File: config.mk
export PLATFORM = ihp-sg13g2
export DESIGN_NAME = seg7_scan_driver
export DESIGN_NICKNAME = d
export VERILOG_FILES = /design/src/rtl/seg7_pkg.sv /design/src/rtl/hex_to_seg7.sv /design/src/rtl/seg7_scan_driver.sv
export SDC_FILE = /design/constraint.sdc
export NUM_CORES = 1
export LEC_CHECK = 0
export ABC_AREA = 1
export BUFFER_PORTS_ARGS = -buffer_cell sg13g2_buf_2
export CAP_MARGIN = 20
export CELL_PAD_IN_SITES_DETAIL_PLACEMENT = 1
export CELL_PAD_IN_SITES_GLOBAL_PLACEMENT = 1
export CORE_MARGIN = 18
export CORE_UTILIZATION = 30
export DETAILED_ROUTE_END_ITERATION = 10
export PLACE_DENSITY_LB_ADDON = 0.1
export SKIP_LAST_GASP = 1
export SLEW_MARGIN = 10
export SYNTH_ARGS = -nofsm -noshare
export SYNTH_HDL_FRONTEND = slang
export SYNTH_SLANG_ARGS = --single-unit
export TNS_END_PERCENT = 20
File: constraint.sdc
create_clock -name i_clock -period 1.4 [get_ports i_clock]
set_input_delay 0.14 -clock i_clock [delete_from_list [all_inputs] [get_ports i_clock]]
set_output_delay 0.14 -clock i_clock [all_outputs]
set_load 0.1 [all_outputs]
File: src/rtl/seg7_pkg.sv
// Shared segment glyphs and slot-state encoding for the seven-segment scan driver.
// Patterns are active-low, bit order {g,f,e,d,c,b,a}.
package seg7_pkg;

  localparam logic [6:0] SEG_BLANK = 7'h7F;

  // Entry n is the glyph for hex digit n (index 15 listed first).
  localparam logic [15:0][6:0] SEG_LUT = {
    7'h0E, 7'h06, 7'h21, 7'h46, 7'h03, 7'h08, 7'h10, 7'h00,
    7'h78, 7'h02, 7'h12, 7'h19, 7'h30, 7'h24, 7'h79, 7'h40
  };

  typedef enum logic {
    ACTIVE = 1'b0,
    BLANK  = 1'b1
  } slot_state_e;

endpackage

File: src/rtl/hex_to_seg7.sv
// Combinational hex nibble to active-low seven-segment lookup; zero latency.
module hex_to_seg7
  import seg7_pkg::*;
(
  input  logic [3:0] i_nibble,
  output logic [6:0] o_seg
);

  assign o_seg = SEG_LUT[i_nibble];

endmodule

File: src/rtl/seg7_scan_driver.sv
// Multiplexed common-anode display scanner with per-slot blanking and frame-synchronous double buffering.
// Outputs are registered one cycle behind the slot counter; a load never stalls, the last load before a frame boundary wins.
module seg7_scan_driver
  import seg7_pkg::*;
#(
  parameter int NUM_DIGITS   = 4,
  parameter int REFRESH_DIV  = 100000,
  parameter int BLANK_CYCLES = 1000
) (
  input  logic                    i_clock,
  input  logic                    i_reset,
  input  logic                    i_load,
  input  logic [4*NUM_DIGITS-1:0] i_data_in,
  input  logic [NUM_DIGITS-1:0]   i_dp_in,
  input  logic [NUM_DIGITS-1:0]   i_digit_en,
  input  logic                    i_lz_suppress,
  output logic [NUM_DIGITS-1:0]   o_an,
  output logic [6:0]              o_seg,
  output logic                    o_dp,
  output logic                    o_frame_done,
  output logic                    o_pending
);

  localparam int CW = $clog2(REFRESH_DIV);
  localparam int IW = $clog2(NUM_DIGITS);
  localparam logic [CW-1:0] LAST_CNT    = CW'(REFRESH_DIV - 1);
  localparam logic [CW-1:0] PRE_LAST    = CW'(REFRESH_DIV - 2);
  localparam logic [CW-1:0] BLANK_START = CW'(REFRESH_DIV - BLANK_CYCLES);
  localparam logic [IW-1:0] LAST_IDX    = IW'(NUM_DIGITS - 1);

  logic [CW-1:0]           r_cnt;
  logic [IW-1:0]           r_idx;
  slot_state_e             r_state;
  logic [4*NUM_DIGITS-1:0] r_shadow;
  logic [NUM_DIGITS-1:0]   r_shadow_dp;
  logic [4*NUM_DIGITS-1:0] r_buf;
  logic [NUM_DIGITS-1:0]   r_buf_dp;

  logic                    w_wrap;
  logic [CW-1:0]           w_cnt_nxt;
  logic [4*NUM_DIGITS-1:0] w_upper;
  logic [3:0]              w_nib;
  logic                    w_lz_blank;
  logic [6:0]              w_dec;
  logic [NUM_DIGITS-1:0]   w_an_sel;

  assign w_wrap    = (r_cnt == LAST_CNT);
  assign w_cnt_nxt = w_wrap ? '0 : r_cnt + 1'b1;
  assign w_upper   = r_shadow >> {r_idx, 2'b00};
  assign w_nib     = w_upper[3:0];
  // Upper-aligned remainder is zero exactly when this digit and all above it are zero.
  assign w_lz_blank = i_lz_suppress && (r_idx != '0) && (w_upper == '0);
  assign w_an_sel   = ~({{(NUM_DIGITS-1){1'b0}}, 1'b1} << r_idx);

  hex_to_seg7 u_dec (
    .i_nibble (w_nib),
    .o_seg    (w_dec)
  );

  always_ff @(posedge i_clock) begin
    if (i_reset) begin
      r_cnt        <= '0;
      r_idx        <= '0;
      r_state      <= ACTIVE;
      r_shadow     <= '0;
      r_shadow_dp  <= '0;
      r_buf        <= '0;
      r_buf_dp     <= '0;
      o_pending    <= 1'b0;
      o_frame_done <= 1'b0;
      o_an         <= '1;
      o_seg        <= SEG_BLANK;
      o_dp         <= 1'b1;
    end else begin
      r_cnt <= w_cnt_nxt;
      if (w_wrap) begin
        r_idx   <= (r_idx == LAST_IDX) ? '0 : r_idx + 1'b1;
        r_state <= ACTIVE;
      end else if ((BLANK_CYCLES > 0) && (w_cnt_nxt == BLANK_START)) begin
        r_state <= BLANK;
      end

      // Raised one cycle early so the pulse lands on the final cycle of the frame.
      o_frame_done <= (r_idx == LAST_IDX) && (r_cnt == PRE_LAST);

      if (o_frame_done) begin
        if (i_load) begin
          r_shadow    <= i_data_in;
          r_shadow_dp <= i_dp_in;
        end else if (o_pending) begin
          r_shadow    <= r_buf;
          r_shadow_dp <= r_buf_dp;
        end
        o_pending <= 1'b0;
      end else if (i_load) begin
        r_buf     <= i_data_in;
        r_buf_dp  <= i_dp_in;
        o_pending <= 1'b1;
      end

      if ((r_state == ACTIVE) && i_digit_en[r_idx]) begin
        o_an  <= w_an_sel;
        o_seg <= w_lz_blank ? SEG_BLANK : w_dec;
        o_dp  <= ~r_shadow_dp[r_idx];
      end else begin
        o_an  <= '1;
        o_seg <= SEG_BLANK;
        o_dp  <= 1'b1;
      end
    end
  end

endmodule

File: ihp-sg13g2_excerpts/config.mk
# From ihp-sg13g2/config.mk (excerpt)
# The design's config.mk overrides what is set with ?=.
export DONT_USE_CELLS += \
sg13g2_lgcp_1 \
sg13g2_sighold \
sg13g2_slgcp_1 \
sg13g2_dfrbp_2
export CORE_MARGIN ?= 17.5
export PLACE_DENSITY ?= 0.65
export MIN_ROUTING_LAYER    ?= Metal2
export MAX_ROUTING_LAYER    ?= Metal5
File: ihp-sg13g2_excerpts/tech.lef
# From ihp-sg13g2/lef/sg13g2_tech.lef (excerpt)
LAYER Metal2
  TYPE ROUTING ;
  DIRECTION VERTICAL ;
  PITCH 0.48 ;
  WIDTH 0.20 ;
END Metal2
LAYER Metal3
  TYPE ROUTING ;
  DIRECTION HORIZONTAL ;
  PITCH 0.42 ;
  WIDTH 0.20 ;
END Metal3
LAYER Metal4
  TYPE ROUTING ;
  DIRECTION VERTICAL ;
  PITCH 0.48 ;
  WIDTH 0.20 ;
END Metal4
LAYER Metal5
  TYPE ROUTING ;
  DIRECTION HORIZONTAL ;
  PITCH 0.42 ;
  WIDTH 0.20 ;
END Metal5
# From ihp-sg13g2/lef/sg13g2_stdcell.lef (excerpt)
SITE CoreSite
  CLASS CORE ;
  SIZE 0.48 BY 3.78 ;
END CoreSite
File: ihp-sg13g2_excerpts/setRC.tcl
# From ihp-sg13g2/setRC.tcl (excerpt)
# kohm/um and pF/um, for estimates until the routed wires are extracted.
set_layer_rc -layer Metal2 -resistance 2.53519E-03 -capacitance 1.69121E-04
set_layer_rc -layer Metal3 -resistance 1.54329E-03 -capacitance 1.82832E-04
set_layer_rc -layer Metal4 -resistance 6.31424E-04 -capacitance 1.66454E-04
set_layer_rc -layer Metal5 -resistance 6.84051E-04 -capacitance 8.57431E-05
set_wire_rc -signal -resistance 2.07259E-03 -capacitance 1.73072E-04
set_wire_rc -clock -resistance 2.48603E-03 -capacitance 1.44812E-04
File: ihp-sg13g2_excerpts/cells.lib
/* Excerpt of the cell library that the flow read, with its values unchanged. Cells: for some kinds
   of gate, the type with the most instances after synthesis (run 1). Some cells of the worst setup
   path after layout (run 1) are included. Some of that path's arcs have their delay table, with
   only the index points near the path's slews and loads. Further tables are examples, with their
   first few index points only. Other cells, attributes and tables are omitted. */
/* ihp-sg13g2/lib/sg13g2_stdcell_typ_1p20V_25C.lib */
library (sg13g2_stdcell_typ_1p20V_25C) {
  delay_model : table_lookup;
  capacitive_load_unit (1,pf);
  leakage_power_unit : "1pW";
  time_unit : "1ns";
  voltage_unit : "1V";
  nom_temperature : 25;
  nom_voltage : 1.2;
  operating_conditions (sg13g2_stdcell_typ_1p20V_25C) {
    process : 1;
    temperature : 25;
    voltage : 1.2;
  }
  power_lut_template (POWER_7x7ds1) {
    variable_1 : input_transition_time;
    variable_2 : total_output_net_capacitance;
  }
  lu_table_template (TIMING_DELAY_7x7ds1) {
    variable_1 : input_net_transition;
    variable_2 : total_output_net_capacitance;
  }
  power_lut_template (passive_POWER_7x1ds1) {
    variable_1 : input_transition_time;
  }
  cell (sg13g2_a21oi_2) {
    area : 14.5152;
    pin (Y) {
      direction : "output";
      function : "!((A1*A2)+B1)";
      timing () {
        related_pin : "A1";
        timing_sense : negative_unate;
        timing_type : combinational;
        cell_rise (TIMING_DELAY_7x7ds1) {
          index_1 ("0.0186, 0.0966");
          index_2 ("0.001, 0.0468");
          values ( \
            "0.0426892, 0.17852", \
            "0.0672979, 0.210893" \
          );
        }
      }
    }
    pin (A1) {
      direction : "input";
      capacitance : 0.00581304;
      rise_capacitance : 0.00575811;
      fall_capacitance : 0.00586796;
    }
    pin (A2) {
      direction : "input";
      capacitance : 0.00608028;
      rise_capacitance : 0.00617136;
      fall_capacitance : 0.0059892;
    }
    pin (B1) {
      direction : "input";
      capacitance : 0.00564011;
      rise_capacitance : 0.00578165;
      fall_capacitance : 0.00549856;
    }
  }
  cell (sg13g2_buf_1) {
    area : 7.2576;
    pin (X) {
      direction : "output";
      function : "A";
      timing () {
        related_pin : "A";
        timing_sense : positive_unate;
        timing_type : combinational;
        cell_fall (TIMING_DELAY_7x7ds1) {
          index_1 ("0.0186, 0.0966");
          index_2 ("0.001, 0.0234, 0.039");
          values ( \
            "0.0526983, 0.107891, 0.142774", \
            "0.0854813, 0.142136, 0.177085" \
          );
        }
      }
    }
    pin (A) {
      direction : "input";
      capacitance : 0.00226339;
      rise_capacitance : 0.00229273;
      fall_capacitance : 0.00223405;
    }
  }
  cell (sg13g2_dfrbpq_1) {
    area : 48.9888;
    cell_leakage_power : 510.516;
    pin (Q) {
      direction : "output";
      function : "IQ";
      timing () {
        related_pin : "CLK";
        timing_sense : non_unate;
        timing_type : rising_edge;
        cell_rise (TIMING_DELAY_7x7ds1) {
          index_1 ("0.0186, 0.0966");
          index_2 ("0.001, 0.0234, 0.039");
          values ( \
            "0.156312, 0.221556, 0.264872", \
            "0.193883, 0.259702, 0.303134" \
          );
        }
      }
    }
    pin (CLK) {
      direction : "input";
      capacitance : 0.00276968;
      rise_capacitance : 0.00296935;
      fall_capacitance : 0.00253673;
      internal_power () {
        rise_power (passive_POWER_7x1ds1) {
          index_1 ("0.0186, 0.0966, 0.174");
          values ( \
            "0.0110468, 0.0106605, 0.0106869" \
          );
        }
      }
    }
    pin (D) {
      direction : "input";
      capacitance : 0.00141962;
      rise_capacitance : 0.00140953;
      fall_capacitance : 0.00142972;
    }
    pin (RESET_B) {
      direction : "input";
      capacitance : 0.00508666;
      rise_capacitance : 0.00509659;
      fall_capacitance : 0.00507838;
    }
    ff (IQ,IQN) {
      clear : "RESET_B'";
      clocked_on : "CLK";
      next_state : "D";
    }
  }
  cell (sg13g2_inv_1) {
    area : 5.4432;
    cell_leakage_power : 63.0032;
    pin (Y) {
      direction : "output";
      function : "!(A)";
    }
    pin (A) {
      direction : "input";
      capacitance : 0.00286745;
      rise_capacitance : 0.0029192;
      fall_capacitance : 0.00281571;
    }
  }
  cell (sg13g2_nand3_1) {
    area : 9.072;
    pin (Y) {
      direction : "output";
      function : "!(A*B*C)";
      timing () {
        related_pin : "A";
        timing_sense : negative_unate;
        timing_type : combinational;
        cell_fall (TIMING_DELAY_7x7ds1) {
          index_1 ("0.0186, 0.0966, 0.174, 0.3294");
          index_2 ("0.001, 0.0234");
          values ( \
            "0.0439296, 0.180243", \
            "0.0694206, 0.217081", \
            "0.0856332, 0.252329", \
            "0.108146, 0.311207" \
          );
        }
      }
    }
    pin (A) {
      direction : "input";
      capacitance : 0.00287977;
      rise_capacitance : 0.00291574;
      fall_capacitance : 0.0028438;
    }
    pin (B) {
      direction : "input";
      capacitance : 0.00300949;
      rise_capacitance : 0.00311491;
      fall_capacitance : 0.00290407;
    }
    pin (C) {
      direction : "input";
      capacitance : 0.00297917;
      rise_capacitance : 0.00310025;
      fall_capacitance : 0.00285809;
    }
  }
  cell (sg13g2_nand4_1) {
    area : 10.8864;
    pin (Y) {
      direction : "output";
      function : "!(A*B*C*D)";
      timing () {
        related_pin : "A";
        timing_sense : negative_unate;
        timing_type : combinational;
        cell_fall (TIMING_DELAY_7x7ds1) {
          index_1 ("0.0186, 0.0966");
          index_2 ("0.001, 0.0234, 0.039");
          values ( \
            "0.0571422, 0.23621, 0.358715", \
            "0.0832838, 0.269501, 0.392465" \
          );
        }
      }
    }
    pin (A) {
      direction : "input";
      capacitance : 0.00287103;
      rise_capacitance : 0.00290247;
      fall_capacitance : 0.00283958;
    }
    pin (B) {
      direction : "input";
      capacitance : 0.00301034;
      rise_capacitance : 0.00310698;
      fall_capacitance : 0.00291369;
    }
    pin (C) {
      direction : "input";
      capacitance : 0.00302907;
      rise_capacitance : 0.00313842;
      fall_capacitance : 0.00291972;
    }
    pin (D) {
      direction : "input";
      capacitance : 0.00299934;
      rise_capacitance : 0.00312127;
      fall_capacitance : 0.00287742;
    }
  }
  cell (sg13g2_nor2b_1) {
    area : 9.072;
    pin (Y) {
      direction : "output";
      function : "!(A+!B_N)";
      timing () {
        related_pin : "A";
        timing_sense : negative_unate;
        timing_type : combinational;
        cell_rise (TIMING_DELAY_7x7ds1) {
          index_1 ("0.0186, 0.0966");
          index_2 ("0.001, 0.0234");
          values ( \
            "0.035322, 0.168088", \
            "0.0582541, 0.20336" \
          );
        }
      }
    }
    pin (A) {
      direction : "input";
      capacitance : 0.00292348;
      rise_capacitance : 0.00299738;
      fall_capacitance : 0.00284958;
    }
    pin (B_N) {
      direction : "input";
      capacitance : 0.00226593;
      rise_capacitance : 0.00229613;
      fall_capacitance : 0.00223574;
    }
  }
  cell (sg13g2_o21ai_1) {
    area : 9.072;
    cell_leakage_power : 126.64;
    pin (Y) {
      direction : "output";
      function : "!((A1+A2)*B1)";
      internal_power () {
        related_pin : "B1";
        rise_power (POWER_7x7ds1) {
          index_1 ("0.0186, 0.0966, 0.174");
          index_2 ("0.001, 0.0234, 0.039");
          values ( \
            "0.00172614, 0.00224959, 0.00224182", \
            "0.00156982, 0.00200902, 0.00204874", \
            "0.00172095, 0.00186158, 0.00200056" \
          );
        }
      }
    }
    pin (A1) {
      direction : "input";
      capacitance : 0.00337155;
      rise_capacitance : 0.00346418;
      fall_capacitance : 0.00327892;
    }
    pin (A2) {
      direction : "input";
      capacitance : 0.0033406;
      rise_capacitance : 0.00352754;
      fall_capacitance : 0.00315366;
    }
    pin (B1) {
      direction : "input";
      capacitance : 0.00320963;
      rise_capacitance : 0.00329962;
      fall_capacitance : 0.00311964;
    }
  }
  cell (sg13g2_xor2_1) {
    area : 14.5152;
    pin (X) {
      direction : "output";
      function : "(A^B)";
      timing () {
        related_pin : "B";
        timing_sense : non_unate;
        timing_type : combinational;
        cell_rise (TIMING_DELAY_7x7ds1) {
          index_1 ("0.0186, 0.0966");
          index_2 ("0.001, 0.0234");
          values ( \
            "0.0503842, 0.183117", \
            "0.0767082, 0.215298" \
          );
        }
      }
    }
    pin (A) {
      direction : "input";
      capacitance : 0.00574527;
      rise_capacitance : 0.00581365;
      fall_capacitance : 0.00567688;
    }
    pin (B) {
      direction : "input";
      capacitance : 0.00513561;
      rise_capacitance : 0.00521677;
      fall_capacitance : 0.00505445;
    }
  }
}
[Word-level counts from Yosys, hierarchy flattened]
Memories as Yosys holds them, arrays and structs flattened. A register that Yosys moved wholly into a read port is not among the register bits.
Index checks and enable logic that the tools add are counted.
Storage, ports and cells
  logic and storage cells: 49
  memories: 1
  output and inout port bits: 14
  input bits: 28
  memory bits (read-only): 112
  bits in registers: 67
Memories
  (no name shown): depth 16, bits a word 7, read ports 1, clocked after memory_dff 1, write ports 0, line hex_to_seg7.sv:9  | assign o_seg = SEG_LUT[i_nibble];
Operators by class
  $lt $le $gt $ge: 1
  eq/ne operators: 4
  bitwise gates (word level): 5
  reduce and logical (&&, ||, !) cells: 13
  add/sub/neg operators: 2
  muxes and demuxes: 10
  shift operators: 2
Operators with widths (number)
  $eq 17x17->1 const B: 3
  $mux 16: 2
  $add 17x1->17 const B: 1
  $mux 17: 1
  $logic_not 16->1: 1
  $shr 16x4->16: 1
  $mux 4: 2
  $reduce_or 2->1: 3
  $bmux 1 s2: 2
  $logic_and 1x1->1: 4
  $not 1->1: 4
  $not 4->4: 1
  $reduce_and 2->1: 2
  $reduce_bool 2->1: 2
  $shl 1x2->4 const A: 1
  $lt 2x3->1 const B: 1
  $reduce_or 3->1: 1
  $add 2x1->2 const B: 1
  $eq 2x2->1 const B: 1
  $mux 1: 2
  $mux 2: 1

[Depth between registers and ports, before layout]
Gate-level depths: netlist (run 1).
  depth after elaboration: 5
  depth in mapped cells: 14
  gate-level depth less buffers: 14

[Modules after synthesis]
From an unflattened synthesis (run 1), not the netlist that was laid out.
Unflattened totals
  cell total of the unflattened synthesis: 462
  area total of the unflattened synthesis: 6803.7 µm²
Modules (own cells, without submodules)
  seg7_scan_driver: cells an instance 426, instances 1, area each 6489.9 µm², sequential area each 3625.2 µm²
  hex_to_seg7: cells an instance 36, instances 1, area each 313.8 µm², sequential area each 0.0 µm²

[Least setup slack after synthesis (run 1)]
OpenSTA, ideal clock, no wires.
  kind: reg2reg
  start point: reg r_cnt[1]
  end point: reg r_state
  path buffers: 0
  setup slack: 0.050 ns
  setup time: 0.122 ns
  cell stages (with the launch flop): 10
  clock period less this slack: 1.350 ns
  arrival time: 1.228 ns
  cell sequence: dfrbpq_1 > nand2_2 > nor3_2 > nand4_1 > nor3_2 > nand4_1 > xnor2_1 > nor2b_1 > nand2_1 > a21oi_2
Between the ends
  cells in the longest elaborated chain, start to end: 3
  elaborated cells on any way between the ends: 5
  classes of those cells: add/sub (1); eq/ne (2); mux (1); reduce/logical (1)
RTL lines
  start, declared: line seg7_scan_driver.sv:31  | logic [CW-1:0] r_cnt;
  start signal, assigned: line seg7_scan_driver.sv:75  | r_cnt <= w_cnt_nxt;
  $add 17x1->17 / $eq 17x17->1 (equally long branches): line seg7_scan_driver.sv:48, seg7_scan_driver.sv:47
  $mux 17: line seg7_scan_driver.sv:48  | assign w_cnt_nxt = w_wrap ? '0 : r_cnt + 1'b1;
  $eq 17x17->1: line seg7_scan_driver.sv:79  | end else if ((BLANK_CYCLES > 0) && (w_cnt_nxt == BLANK_START)) begin
  end signal, assigned: line seg7_scan_driver.sv:64  | r_state <= ACTIVE;
  end signal, assigned: line seg7_scan_driver.sv:78  | r_state <= ACTIVE;
  end signal, assigned: line seg7_scan_driver.sv:80  | r_state <= BLANK;
  end, declared: line seg7_scan_driver.sv:33  | slot_state_e r_state;
Several ways; a longest one is shown, not always the timed one.
A chain may end at the register's enable or synchronous reset.

[Final worst setup path (run 1)]
  start point: reg r_cnt[2]
  end point: reg r_state
The elaborated chain is that of the path after synthesis.

[Use of the excerpt's cells after synthesis (run 1)]
Cells by type
  dfrbpq_1: number 74, area 3625.2 µm²
  inv_1: number 72, area 391.9 µm²
  o21ai_1: number 70, area 635.0 µm²
  buf_1: number 20, area 145.2 µm²
  nand3_1: number 14, area 127.0 µm²
  nand4_1: number 8, area 87.1 µm²
  nor2b_1: number 3, area 27.2 µm²
  xor2_1: number 2, area 29.0 µm²
  a21oi_2: number 1, area 14.5 µm²
  other types (18): number 199, area 1716.2 µm²
  all cells: number 463, area 6798.3 µm²

[Cell delays on the worst setup path of the routed design (run 1)]
Loads are pin plus wire capacitance. Wire resistance can move a delay away from a plain table lookup.
Start of the path
  kind: reg2reg
  clock arrival at the launching flip-flop: 0.2920 ns
Arc by arc
  dfrbpq_1: arc CLK->Q, transitions rise->rise, wire delay to the input 0.0000 ns, input slew 0.0274 ns, output load 0.0145 pF, arc delay 0.1998 ns
  nand2_2: arc A->Y, transitions rise->fall, wire delay to the input 0.0001 ns, input slew 0.0672 ns, output load 0.0138 pF, arc delay 0.0726 ns
  nor2_2: arc A->Y, transitions fall->rise, wire delay to the input 0.0001 ns, input slew 0.0586 ns, output load 0.0088 pF, arc delay 0.0757 ns
  nand4_1: arc A->Y, transitions rise->fall, wire delay to the input 0.0001 ns, input slew 0.0602 ns, output load 0.0119 pF, arc delay 0.1603 ns
  nor3_2: arc C->Y, transitions fall->rise, wire delay to the input 0.0002 ns, input slew 0.1650 ns, output load 0.0159 pF, arc delay 0.1564 ns
  nand3_1: arc A->Y, transitions rise->fall, wire delay to the input 0.0002 ns, input slew 0.1467 ns, output load 0.0060 pF, arc delay 0.1156 ns
  buf_1: arc A->X, transitions fall->fall, wire delay to the input 0.0000 ns, input slew 0.0936 ns, output load 0.0066 pF, arc delay 0.0983 ns
  xor2_1: arc B->X, transitions fall->rise, wire delay to the input 0.0000 ns, input slew 0.0317 ns, output load 0.0084 pF, arc delay 0.0988 ns
  nand3_1: arc C->Y, transitions rise->fall, wire delay to the input 0.0000 ns, input slew 0.0980 ns, output load 0.0043 pF, arc delay 0.1040 ns
  nor2b_1: arc A->Y, transitions fall->rise, wire delay to the input 0.0000 ns, input slew 0.0636 ns, output load 0.0035 pF, arc delay 0.0644 ns
  nand2_1: arc A->Y, transitions rise->fall, wire delay to the input 0.0000 ns, input slew 0.0553 ns, output load 0.0091 pF, arc delay 0.0779 ns
  a21oi_2: arc A1->Y, transitions fall->rise, wire delay to the input 0.0001 ns, input slew 0.0666 ns, output load 0.0024 pF, arc delay 0.0620 ns
At the end point
  arrival time: 1.5788 ns
  data required time: 1.5728 ns
  setup slack: -0.0060 ns

==> impl_results.md, run 1 <==
* Final setup fails at 2
* Hold path depth at 3
* DR vias/cell at about 5.1
* Final Hold Vio Count at 0
* LEAKAGE at 808 nW
* PortBufs at 41
* Post-DR wirelength/cell at roughly 21 µm
* Hold_ws at just under 0.06 ns
* Slew @ Worst Pin at 0.219 ns
* Tcrit/Tclk final at 100%
* Clk pin slew, worst setup/hold paths at around 0.030 ns
* Nets@finish at 669
* Register bit count reported by yosys at 74
* Total core area at 22100 µm²
* Top cells by area, synth: dfrbpq_1 53%, o21ai_1 9.3%, nand2_1 6.8%
* Hold Crit Class: in2reg
* Top cell type's share of synthesized area at 53.3%
* GPL Wtd Cong at about 0.46
* Largest net degree at the start of global routing at 17
* Io pins at 42
* Ratio of cells with drive above 1 in the final layout at 14.6%
* Total global routing overflow at 0
* Maximum root-to-sink buffer count at 2
* Startpoint Class: flip-flop
* Detailed Route WL at ~14000 µm
* Cell taking the most area after synthesis: dfrbpq_1
* Number of synthesis warnings at 1
* Slew HR at 91.3%
* FILL cells at 1637
* Htree depth at 4
* Placed cell area at roughly 8000 µm²
* CP Capture Type: flip-flop
* RSZ-0062 raised after global routing: true
* CP Data Required Time at 1.57 ns
* Post-Syn Instances at 463
* Drt first pass iters at 4
* Vias after detailed routing at around 3300
* ANT nets after route at 0
* Gr usage total at around 5.7%
* Post-synthesis cell area at 6800 µm²
* Hold Path End: r_buf[9]
* Sink Count at 74
* WP data arrival at 1.58 ns
* Clock root buffer: buf_8
* R2r setup slk at -0.006 ns
* Hold Startpoint: i_data_in[9]
* Avg Synthesized Cell Area at between 10 and 15 µm²
* TritonCTS clock tree: done
* Worst r2r src: r_cnt[2]
* Smallest setup slack after layout at -0.00599 ns
* Floorplan die width at 187 µm
* DR iter-0 viols at ~120
* ANT cells at 0
* Slew Limit Fails at 0
* DRC viols at 0
* Most frequent cells in the layout: 77 x inv_1, 74 x tiehi, 70 x o21ai_1
* Post-synth cell types at 27
* Cell Pwr Density at between 600 and 700 nW/µm²
* Number of global-route vias before repair at 3731
* Register area share after synthesis at between 50% and 60%
* Setup Skew at roughly 0.0038 ns
* Layout area overhead at 30.9%
* Hold_buf cts at 0
* Global-route wire length before repair at around 23000 µm
* Violated checks: fanout limit, setup timing
* Num rows at 39
* Status: finished with violations
* Crit-path max FO at 4
* Most common cell after layout, fill and taps aside: inv_1
* Die height at ~190 µm
* Clock period minus worst slack at 1.41 ns
* Worst Setup Path Type: reg2reg
* Initial antenna violation count at 0
* Post-DP HPWL at 10900 µm
* R2R depth at 11
* Worst r2r dst: r_state
* Max Clock Freq at about 710 MHz
* Die area at 34800 µm²
* Max-fanout violation count at 1
* Max_cap viols at 0
* Design area at 8900 µm²
* Starting Density at between 30 and 40%
* Worst-Skew Late Latency at 0.30 ns
* Peak supply drop at 6220 µV
* Tap cells at 0
* Cts bufs inserted at 17
power breakdown:
group          total [mW]  switching (mW)  internal, mW
clock network        2.45           0.730          1.72
logic               0.247           0.175        0.0722
registers            2.90         0.00989          2.89
total                5.60           0.915          4.68
final cells by class:
| type | instances | area (µm²) | area share (%) |
|---|---|---|---|
| multi-input cells | 294 | 2670 | 30.0 |
| inverters | 72 | 394 | 4.42 |
| clock inverters | 6 | 32.7 | 0.367 |
| tie cells | 74 | 537 | 6.04 |
| flip-flops and latches | 74 | 3630 | 40.8 |
| clock buffers | 17 | 749 | 8.42 |
| repair buffers | 108 | 885 | 9.95 |
state kept, by name, indices dropped and copies added, names as in the netlist:
| name | cells |
|---|---|
| r_idx | 2 |
| r_shadow_dp | 4 |
| r_cnt | 17 |
| o_dp | 1 |
| o_frame_done | 1 |
| o_pending | 1 |
| r_buf | 16 |
| r_shadow | 16 |
| r_buf_dp | 4 |
| r_state | 1 |
| o_seg | 7 |
| o_an | 4 |
Yosys cell counts:
library cell,number
xor2_1,2
nand2b_1,4
nand4_1,8
buf_1,20
nand2_2,3
nor3_1,10
nand3_1,14
nand3b_1,1
xnor2_1,4
and2_1,2
o21ai_1,70
buf_4,1
tiehi,1
a21oi_1,50
a21oi_2,1
nand2_1,64
nor2b_1,3
and3_1,1
inv_1,72
nor4_1,5
nor2_2,2
a22oi_1,7
nor3_2,4
buf_2,1
nor2_1,38
dfrbpq_1,74
a21o_1,1
worst max-delay path, cell delays in order, from the launching register on:
cell and delay [ns]:
dfrbpq_1 0.20, nand2_2 0.07, nor2_2 0.08, nand4_1 0.16, nor3_2 0.16, nand3_1 0.12, buf_1 0.10, xor2_1 0.10
nand3_1 0.10, nor2b_1 0.06, nand2_1 0.08, a21oi_2 0.06
what timing repair did:
item                       CTS  global route
pin swaps                    4             9
resized for setup            6            14
setup endpoints to repair    6            11
setup buffers                5             6
worst max-delay path by stage:
stage                   from         to  slack, ns  depth (start not counted)
global placement    r_cnt[1]    r_state       0.01                         12
CTS                 r_cnt[2]    r_state      -0.01                         12
detailed placement  r_cnt[1]    r_state      -0.03                         12
finish              r_cnt[2]    r_state     -0.006                         11
global route        r_cnt[2]  r_cnt[11]      -0.14                         13
floorplan           r_cnt[1]    r_state       0.05                          9
per-stage QoR:
stage | setup TNS, ns | utilization (%) | worst slack (ns) | power, mW | cells
finish | -0.00631 | 40.2 | -0.00599 | 5.60 | 645
CTS | -0.0125 | 39.7 | -0.0125 | 5.66 | 639
global route | -0.808 | 40.2 | -0.144 | 5.79 | 645
floorplan | 0 | - | 0.0496 | 3.08 | 536
global placement | 0 | 35.9 | 0.0139 | 3.16 | 611
detailed placement | -0.0340 | 35.9 | -0.0340 | 3.17 | 611
logic make-up after synthesis:
logic type	count (synthesis)	synth area share [%]
buf+inv	94	8.25
xor+xnor	6	1.28
other cells	1	0.107
flops	74	53.3
simple gates	159	19.5
compound gates	129	17.5
per-layer routing:
layer,part of all wire [%],global-route usage (%),vias up,wire [µm]
Metal1,-,-,1860,-
Metal2,60,15.3,1441,8270
Metal3,39,8.38,16,5340
Metal5,0,0,-,0
Metal4,0.77,0,0,105
Power figures use the tool's default switching activity.
==> run 2: changes to the inputs <==
--- a/config.mk
+++ b/config.mk
@@ -11,7 +11,7 @@
 export CELL_PAD_IN_SITES_DETAIL_PLACEMENT = 1
 export CELL_PAD_IN_SITES_GLOBAL_PLACEMENT = 1
 export CORE_MARGIN = 18
-export CORE_UTILIZATION = 30
+export CORE_UTILIZATION = 40
 export DETAILED_ROUTE_END_ITERATION = 10
 export PLACE_DENSITY_LB_ADDON = 0.1
 export SKIP_LAST_GASP = 1
==> run 2 against run 1 <==
  * The flow still finishes with violations (fanout limit, setup timing)
  * Setup slack lost 0.077 ns
  * Combinational power grew 2%
  * Total power shrank 18%
  * Cell count grew 0.93%
  * Clock skew is essentially flat
  * Non-clock buffer count grew 6
  * Flip-flop and latch count is the same
  * Largest power group unchanged
  * Highest routed layer unchanged
==> impl_results.md, run 2 (same netlist as run 1, synthesis figures left out) <==
* Status: finished with violations
* Violated checks: fanout limit, setup timing
* Comb pwr share at 5.5%
* DR iter-0 viols at 183
* Post-DR wirelength/cell at between 20 and 25 µm
* Post-route setup TNS at -0.212 ns
* Tcrit/Tclk final at 106%
* Clock group share of total power at 31.5%
* TritonCTS clock tree: done
* Peak supply drop at 7460 µV
* CP Capture Type: flip-flop
* Total core area at ~17000 µm²
* WP data arrival at 1.70 ns
* Startpoint Class: flip-flop
* DRC viols at 0
* Final Hold Vio Count at 0
* CP Data Required Time at 1.61 ns
* Largest net degree at the start of global routing at 17
* Maximum root-to-sink buffer count at 2
* Clk pin slew, worst setup/hold paths at 0.03 ns
* Number of global-route vias before repair at 3623
* Initial antenna violation count at 0
* Global-route wire length before repair at between 20000 and 25000 µm
* Cts bufs inserted at 17
* Place WS at -0.0424 ns
* Crit-path max FO at 3
* Htree depth at 4
* GPL Wtd Cong at 0.463
* Clock period minus worst slack at 1.48 ns
* Design Power at 4.60 mW
* Nets@finish at 675
* Io pins at 42
* Setup Skew at 0.00364 ns
* Final setup fails at 4
* ANT nets after route at 0
* Slew @ Worst Pin at approximately 0.32 ns
* Total global routing overflow at 0
* Top reg by flops: r_cnt
* Detailed Route WL at 13400 µm
* LEAKAGE at 475 nW
* R2r setup slk at -0.08 ns
* Ratio of cells with drive above 1 in the final layout at 14.1%
* Gr usage total at under 10%
* Worst Setup Path Type: reg2reg
* Int Pwr at 3.83 mW
* Worst-Skew Late Latency at 0.34 ns
* Clock root buffer: buf_4
* Num rows at 34
* Floorplan die width at 166 µm
* Most frequent cells in the layout: 76 x inv_1, 74 x tiehi, 70 x o21ai_1
* Max-fanout violation count at 1
* Slew HR at 87.1%
* Vias after detailed routing at 3388
* RSZ-0062 raised after global routing: true
* Post-DP HPWL at between 10000 and 15000 µm
* Most common cell after layout, fill and taps aside: inv_1
* Starting Density at roughly two fifths
* Smallest setup slack after layout at -0.0826 ns
* Switching Power at 762 µW
* Cell Pwr Density at 535 nW/µm²
* DR vias/cell at around 5.2
* Sw Share at 16.6%
* Drt first pass iters at 4
* Die area at 27700 µm²
* Flop pwr share at 63.0%
* Sink Count at 74
* Max Clock Freq at around 670 MHz
* Max reg flops at 17
* PortBufs at 41
* Layout area overhead at 26.4%
* Tap cells at 0
* Slew Limit Fails at 0
* Max_cap viols at 0
* FF+latch area at 3630 µm²
* Top Registers: r_cnt: 17 flops, r_buf: 16 flops, r_shadow: 16 flops
* Hold Crit Class: in2reg
* ANT cells at 0
* Multi-input logic area at ~2700 µm²
* FILL cells at approximately 1200
* Die height at 166 µm
run 2: final cells by class:
class                   instances  share of cell area (%)
inverters                      72                    4.60
clock buffers                  17                    4.56
tie cells                      74                    6.25
flip-flops and latches         74                    42.3
multi-input cells             294                    30.9
clock inverters                 6                   0.380
repair buffers                114                    11.0
run 2: power by group through the flow:
stage	logic [mW]	registers (mW)	clock network [mW]
finish	0.252	2.89	1.45
global route	0.286	2.90	1.58
CTS	0.248	2.89	1.49
detailed placement	0.242	2.92	0
global placement	0.237	2.92	0
floorplan	0.116	2.96	0
run 2: timing repair:
item,4_1_cts,5_1_grt
gates cloned,0,0
pin swaps,3,8
hold endpoints to repair,1,1
resized for setup,4,19
setup endpoints to repair,7,15
setup buffers,12,7
hold buffers,1,1
run 2: metrics by stage:
stage,hold WS (ns),cells,area (µm²),util (%)
2_1_floorplan,0.266,536,7330,-
3_3_place_gp,0.279,607,7910,47.3
3_5_place_dp,0.284,607,7910,47.3
4_1_cts,0.00442,643,8460,50.6
5_1_grt,0.000309,651,8590,51.4
6_report,0.0237,651,8590,51.4
run 2: worst paths after layout:
| check | startpoint | endpoint | depth (start not counted) |
|---|---|---|---|
| setup / recovery | r_cnt[0] | r_idx[1] | 13 |
| hold / removal | i_data_in[1] | r_buf[1] | 3 |
| setup reg to reg | r_cnt[0] | r_idx[1] | 13 |
| hold reg to reg | r_cnt[0] | r_cnt[0] | 1 |
run 2: worst max-delay path, stage by stage, from the launching register on:
cell,delay [ns]
dfrbpq_2,0.20
nand2_2,0.07
buf_1,0.07
buf_1,0.06
buf_1,0.07
buf_1,0.06
buf_1,0.07
buf_1,0.07
nor2_1,0.06
nand4_1,0.22
buf_1,0.14
nand2b_1,0.11
xnor2_1,0.11
nor2_1,0.05
run 2: metal layers:
layer   track usage (%)  vias to the layer above  wire length (µm)
Metal2             19.8                     1480              8250
Metal4                0                        0               139
Metal3             9.02                       33              4960
Metal1                -                     1875                 -
Metal5                0                        -                 0
==> run 3: changes to the inputs <==
--- a/config.mk
+++ b/config.mk
@@ -7,7 +7,7 @@
 export LEC_CHECK = 0
 export ABC_AREA = 1
 export BUFFER_PORTS_ARGS = -buffer_cell sg13g2_buf_2
-export CAP_MARGIN = 20
+export CAP_MARGIN = 10
 export CELL_PAD_IN_SITES_DETAIL_PLACEMENT = 1
 export CELL_PAD_IN_SITES_GLOBAL_PLACEMENT = 1
 export CORE_MARGIN = 18
@@ -19,4 +19,3 @@
 export SYNTH_ARGS = -nofsm -noshare
 export SYNTH_HDL_FRONTEND = slang
 export SYNTH_SLANG_ARGS = --single-unit
-export TNS_END_PERCENT = 20
==> run 3 against run 2 <==
  * The run still ends with fanout limit, setup timing unresolved
  * Clock-buffer cell count unchanged
  * Die area unchanged
  * Setup slack better by 0.033 ns
==> impl_results.md, run 3 (same netlist as run 1, synthesis figures left out) <==
* Kind of cell adding the most delay to the critical path: simple AND/OR/NAND/NOR gates
* Global-route wire length before repair at 22100 µm
* DR iter-0 viols at about 210
* Num rows at 34
* Layout area overhead at 27.2%
* R2r setup slk at -0.05 ns
* Cts bufs inserted at 17
* Total global routing overflow at 0
* CP max-delay cell: dfrbpq_2
* Design area at 8650 µm²
* LEAKAGE at 472 nW
* Starting Density at 40.7%
* Maximum root-to-sink buffer count at 2
* Hold_ws at 0.0223 ns
* Worst r2r dst: r_cnt[16]
* Status: finished with violations
* Hold Crit Class: in2reg
* Place WS at -0.0424 ns
* Nets@finish at ~680
* Tap cells at 0
* Startpoint Class: flip-flop
* R2R depth at 11
* GPL Wtd Cong at 0.463
* ANT nets after route at 0
* Cell Pwr Density at approximately 530 nW/µm²
* Slew HR at 91.2%
* Vias after detailed routing at 3390
* Most frequent cells in the layout: 75 x inv_1, 74 x tiehi, 70 x o21ai_1
* Hold path depth at 3
* Die height at 166 µm
* Largest net degree at the start of global routing at 17
* Final setup fails at 3
* RSZ-0062 raised after global routing: true
* Gr usage total at 6.87%
* Smallest setup slack after layout at -0.0498 ns
* Htree depth at 4
* Max Clock Freq at just under 700 MHz
* Comb pwr share at 5.5%
* Detailed Route WL at 13400 µm
* DR vias/cell at roughly 5.2
* Max-fanout violation count at 1
* Worst r2r src: r_cnt[1]
* Tcrit/Tclk final at 104%
* CP Data Required Time at 1.62 ns
* Post-DP HPWL at 10400 µm
* Clock root buffer: buf_4
* Clk pin slew, worst setup/hold paths at 0.03 ns
* Number of global-route vias before repair at 3623
* Io pins at 42
* Total core area at 16700 µm²
* Die area at 27700 µm²
* Max_cap viols at 0
* CP bufs+invs at 3
* Top reg by flops: r_cnt
* Placed cell area at 7910 µm²
* Drt first pass iters at 4
* Flop pwr share at 63.0%
* Initial antenna violation count at 0
* ANT cells at 0
* Floorplan die width at 166 µm
* Slew @ Worst Pin at 0.222 ns
* Peak supply drop at about 7500 µV
* Switching Power at between 700 and 800 µW
* Violated checks: fanout limit, setup timing
* Sink Count at 74
* Final Hold Vio Count at 0
* Worst-Skew Late Latency at 0.34 ns
* Max reg flops at 17
* Setup Skew at 0.00445 ns
* Slew Limit Fails at 0
* WP data arrival at 1.67 ns
* Most common cell after layout, fill and taps aside: inv_1
* Post-DR wirelength/cell at 20.5 µm
* Ratio of cells with drive above 1 in the final layout at between 15 and 20%
* Sw Share at 16.6%
* Int Pwr at 3.83 mW
* Hold Path End: r_buf[8]
* Clock period minus worst slack at 1.45 ns
* Top Registers: r_cnt: 17 flops, r_buf: 16 flops, r_shadow: 16 flops
* TritonCTS clock tree: done
* Crit-path max FO at 3
* Worst Setup Path Type: reg2reg
* Clock group share of total power at 31.5%
* Slowest cell delay on critical path at between 0.15 and 0.2 ns
* PortBufs at 41
* Hold Startpoint: i_data_in[8]
* DRC viols at 0
* CP Capture Type: flip-flop
* CP Cell Sequence: nand2_2, buf_2, nor3_2, nand4_1, nor3_2, nand4_1, buf_2, buf_2, nor3_2, xnor2_1, nor2_1
==> run 3: cell types whose count changed in the layout (fill, tap and decap cells not counted), moves of 2 or more <==
cell / before / now
buf_2: 46 / 50
buf_1: 65 / 62
nor2_1: 32 / 30
nor2_2: 8 / 10
==> run 3: layout make-up <==
cell class | count | area, µm²
Fill cell | 1229 | 8070
Sequential cell | 74 | 3630
Multi-Input combinational cell | 294 | 2680
Timing Repair Buffer | 116 | 974
Tie cell | 74 | 537
Inverter | 72 | 397
Clock buffer | 17 | 392
Clock inverter | 6 | 32.7
==> run 3: tightest hold or removal path: stages <==
cell and delay, ns:
buf_2 0.06, o21ai_1 0.09, a21oi_1 0.03
==> run 3: what timing repair did <==
| item | CTS | global route |
|---|---|---|
| resized for setup | 4 | 30 |
| gates cloned | 0 | 0 |
| setup buffers | 12 | 11 |
| endpoints found under the setup margin | 7 | 15 |
| hold endpoints to repair | 1 | 1 |
| pin swaps | 3 | 9 |
| hold buffers | 1 | 1 |
==> run 3: worst max path at each step <==
| stage | start | to | slack, ns | cells past startpoint |
|---|---|---|---|---|
| finish | r_cnt[1] | r_cnt[16] | -0.05 | 11 |
| global route | r_cnt[3] | r_state | -0.20 | 15 |
| floorplan | r_cnt[1] | r_state | 0.05 | 9 |
| global placement | r_cnt[0] | r_state | 0.002 | 12 |
| CTS | r_cnt[0] | r_state | -0.008 | 15 |
| detailed placement | r_cnt[0] | r_state | -0.04 | 12 |
==> run 3: power groups by stage <==
stage / Sequential [mW] / Combinational (mW) / Clock (mW)
6_report: 2.89 / 0.252 / 1.45
5_1_grt: 2.89 / 0.286 / 1.58
4_1_cts: 2.89 / 0.248 / 1.49
3_5_place_dp: 2.92 / 0.242 / 0
3_3_place_gp: 2.92 / 0.237 / 0
2_1_floorplan: 2.96 / 0.116 / 0
==> run 3: routing by layer <==
metal | share of wire, % | up-vias | wire (µm) | global-route usage [%]
Metal5 | 0 | - | 0 | 0
Metal4 | 1.4 | 0 | 183 | 0
Metal3 | 37 | 38 | 4980 | 9.02
Metal2 | 61 | 1471 | 8210 | 19.8
Metal1 | - | 1881 | - | -
==> run 3: stage by stage <==
| stage | std cells | setup TNS [ns] | power (mW) | utilization (%) |
|---|---|---|---|---|
| after detailed placement | 607 | -0.0497 | 3.16 | 47.3 |
| after floorplan | 536 | 0 | 3.08 | - |
| after global routing | 653 | -0.576 | 4.76 | 51.7 |
| final | 653 | -0.125 | 4.59 | 51.7 |
| after CTS | 643 | -0.00842 | 4.63 | 50.6 |
| after global placement | 607 | 0 | 3.16 | 47.3 |
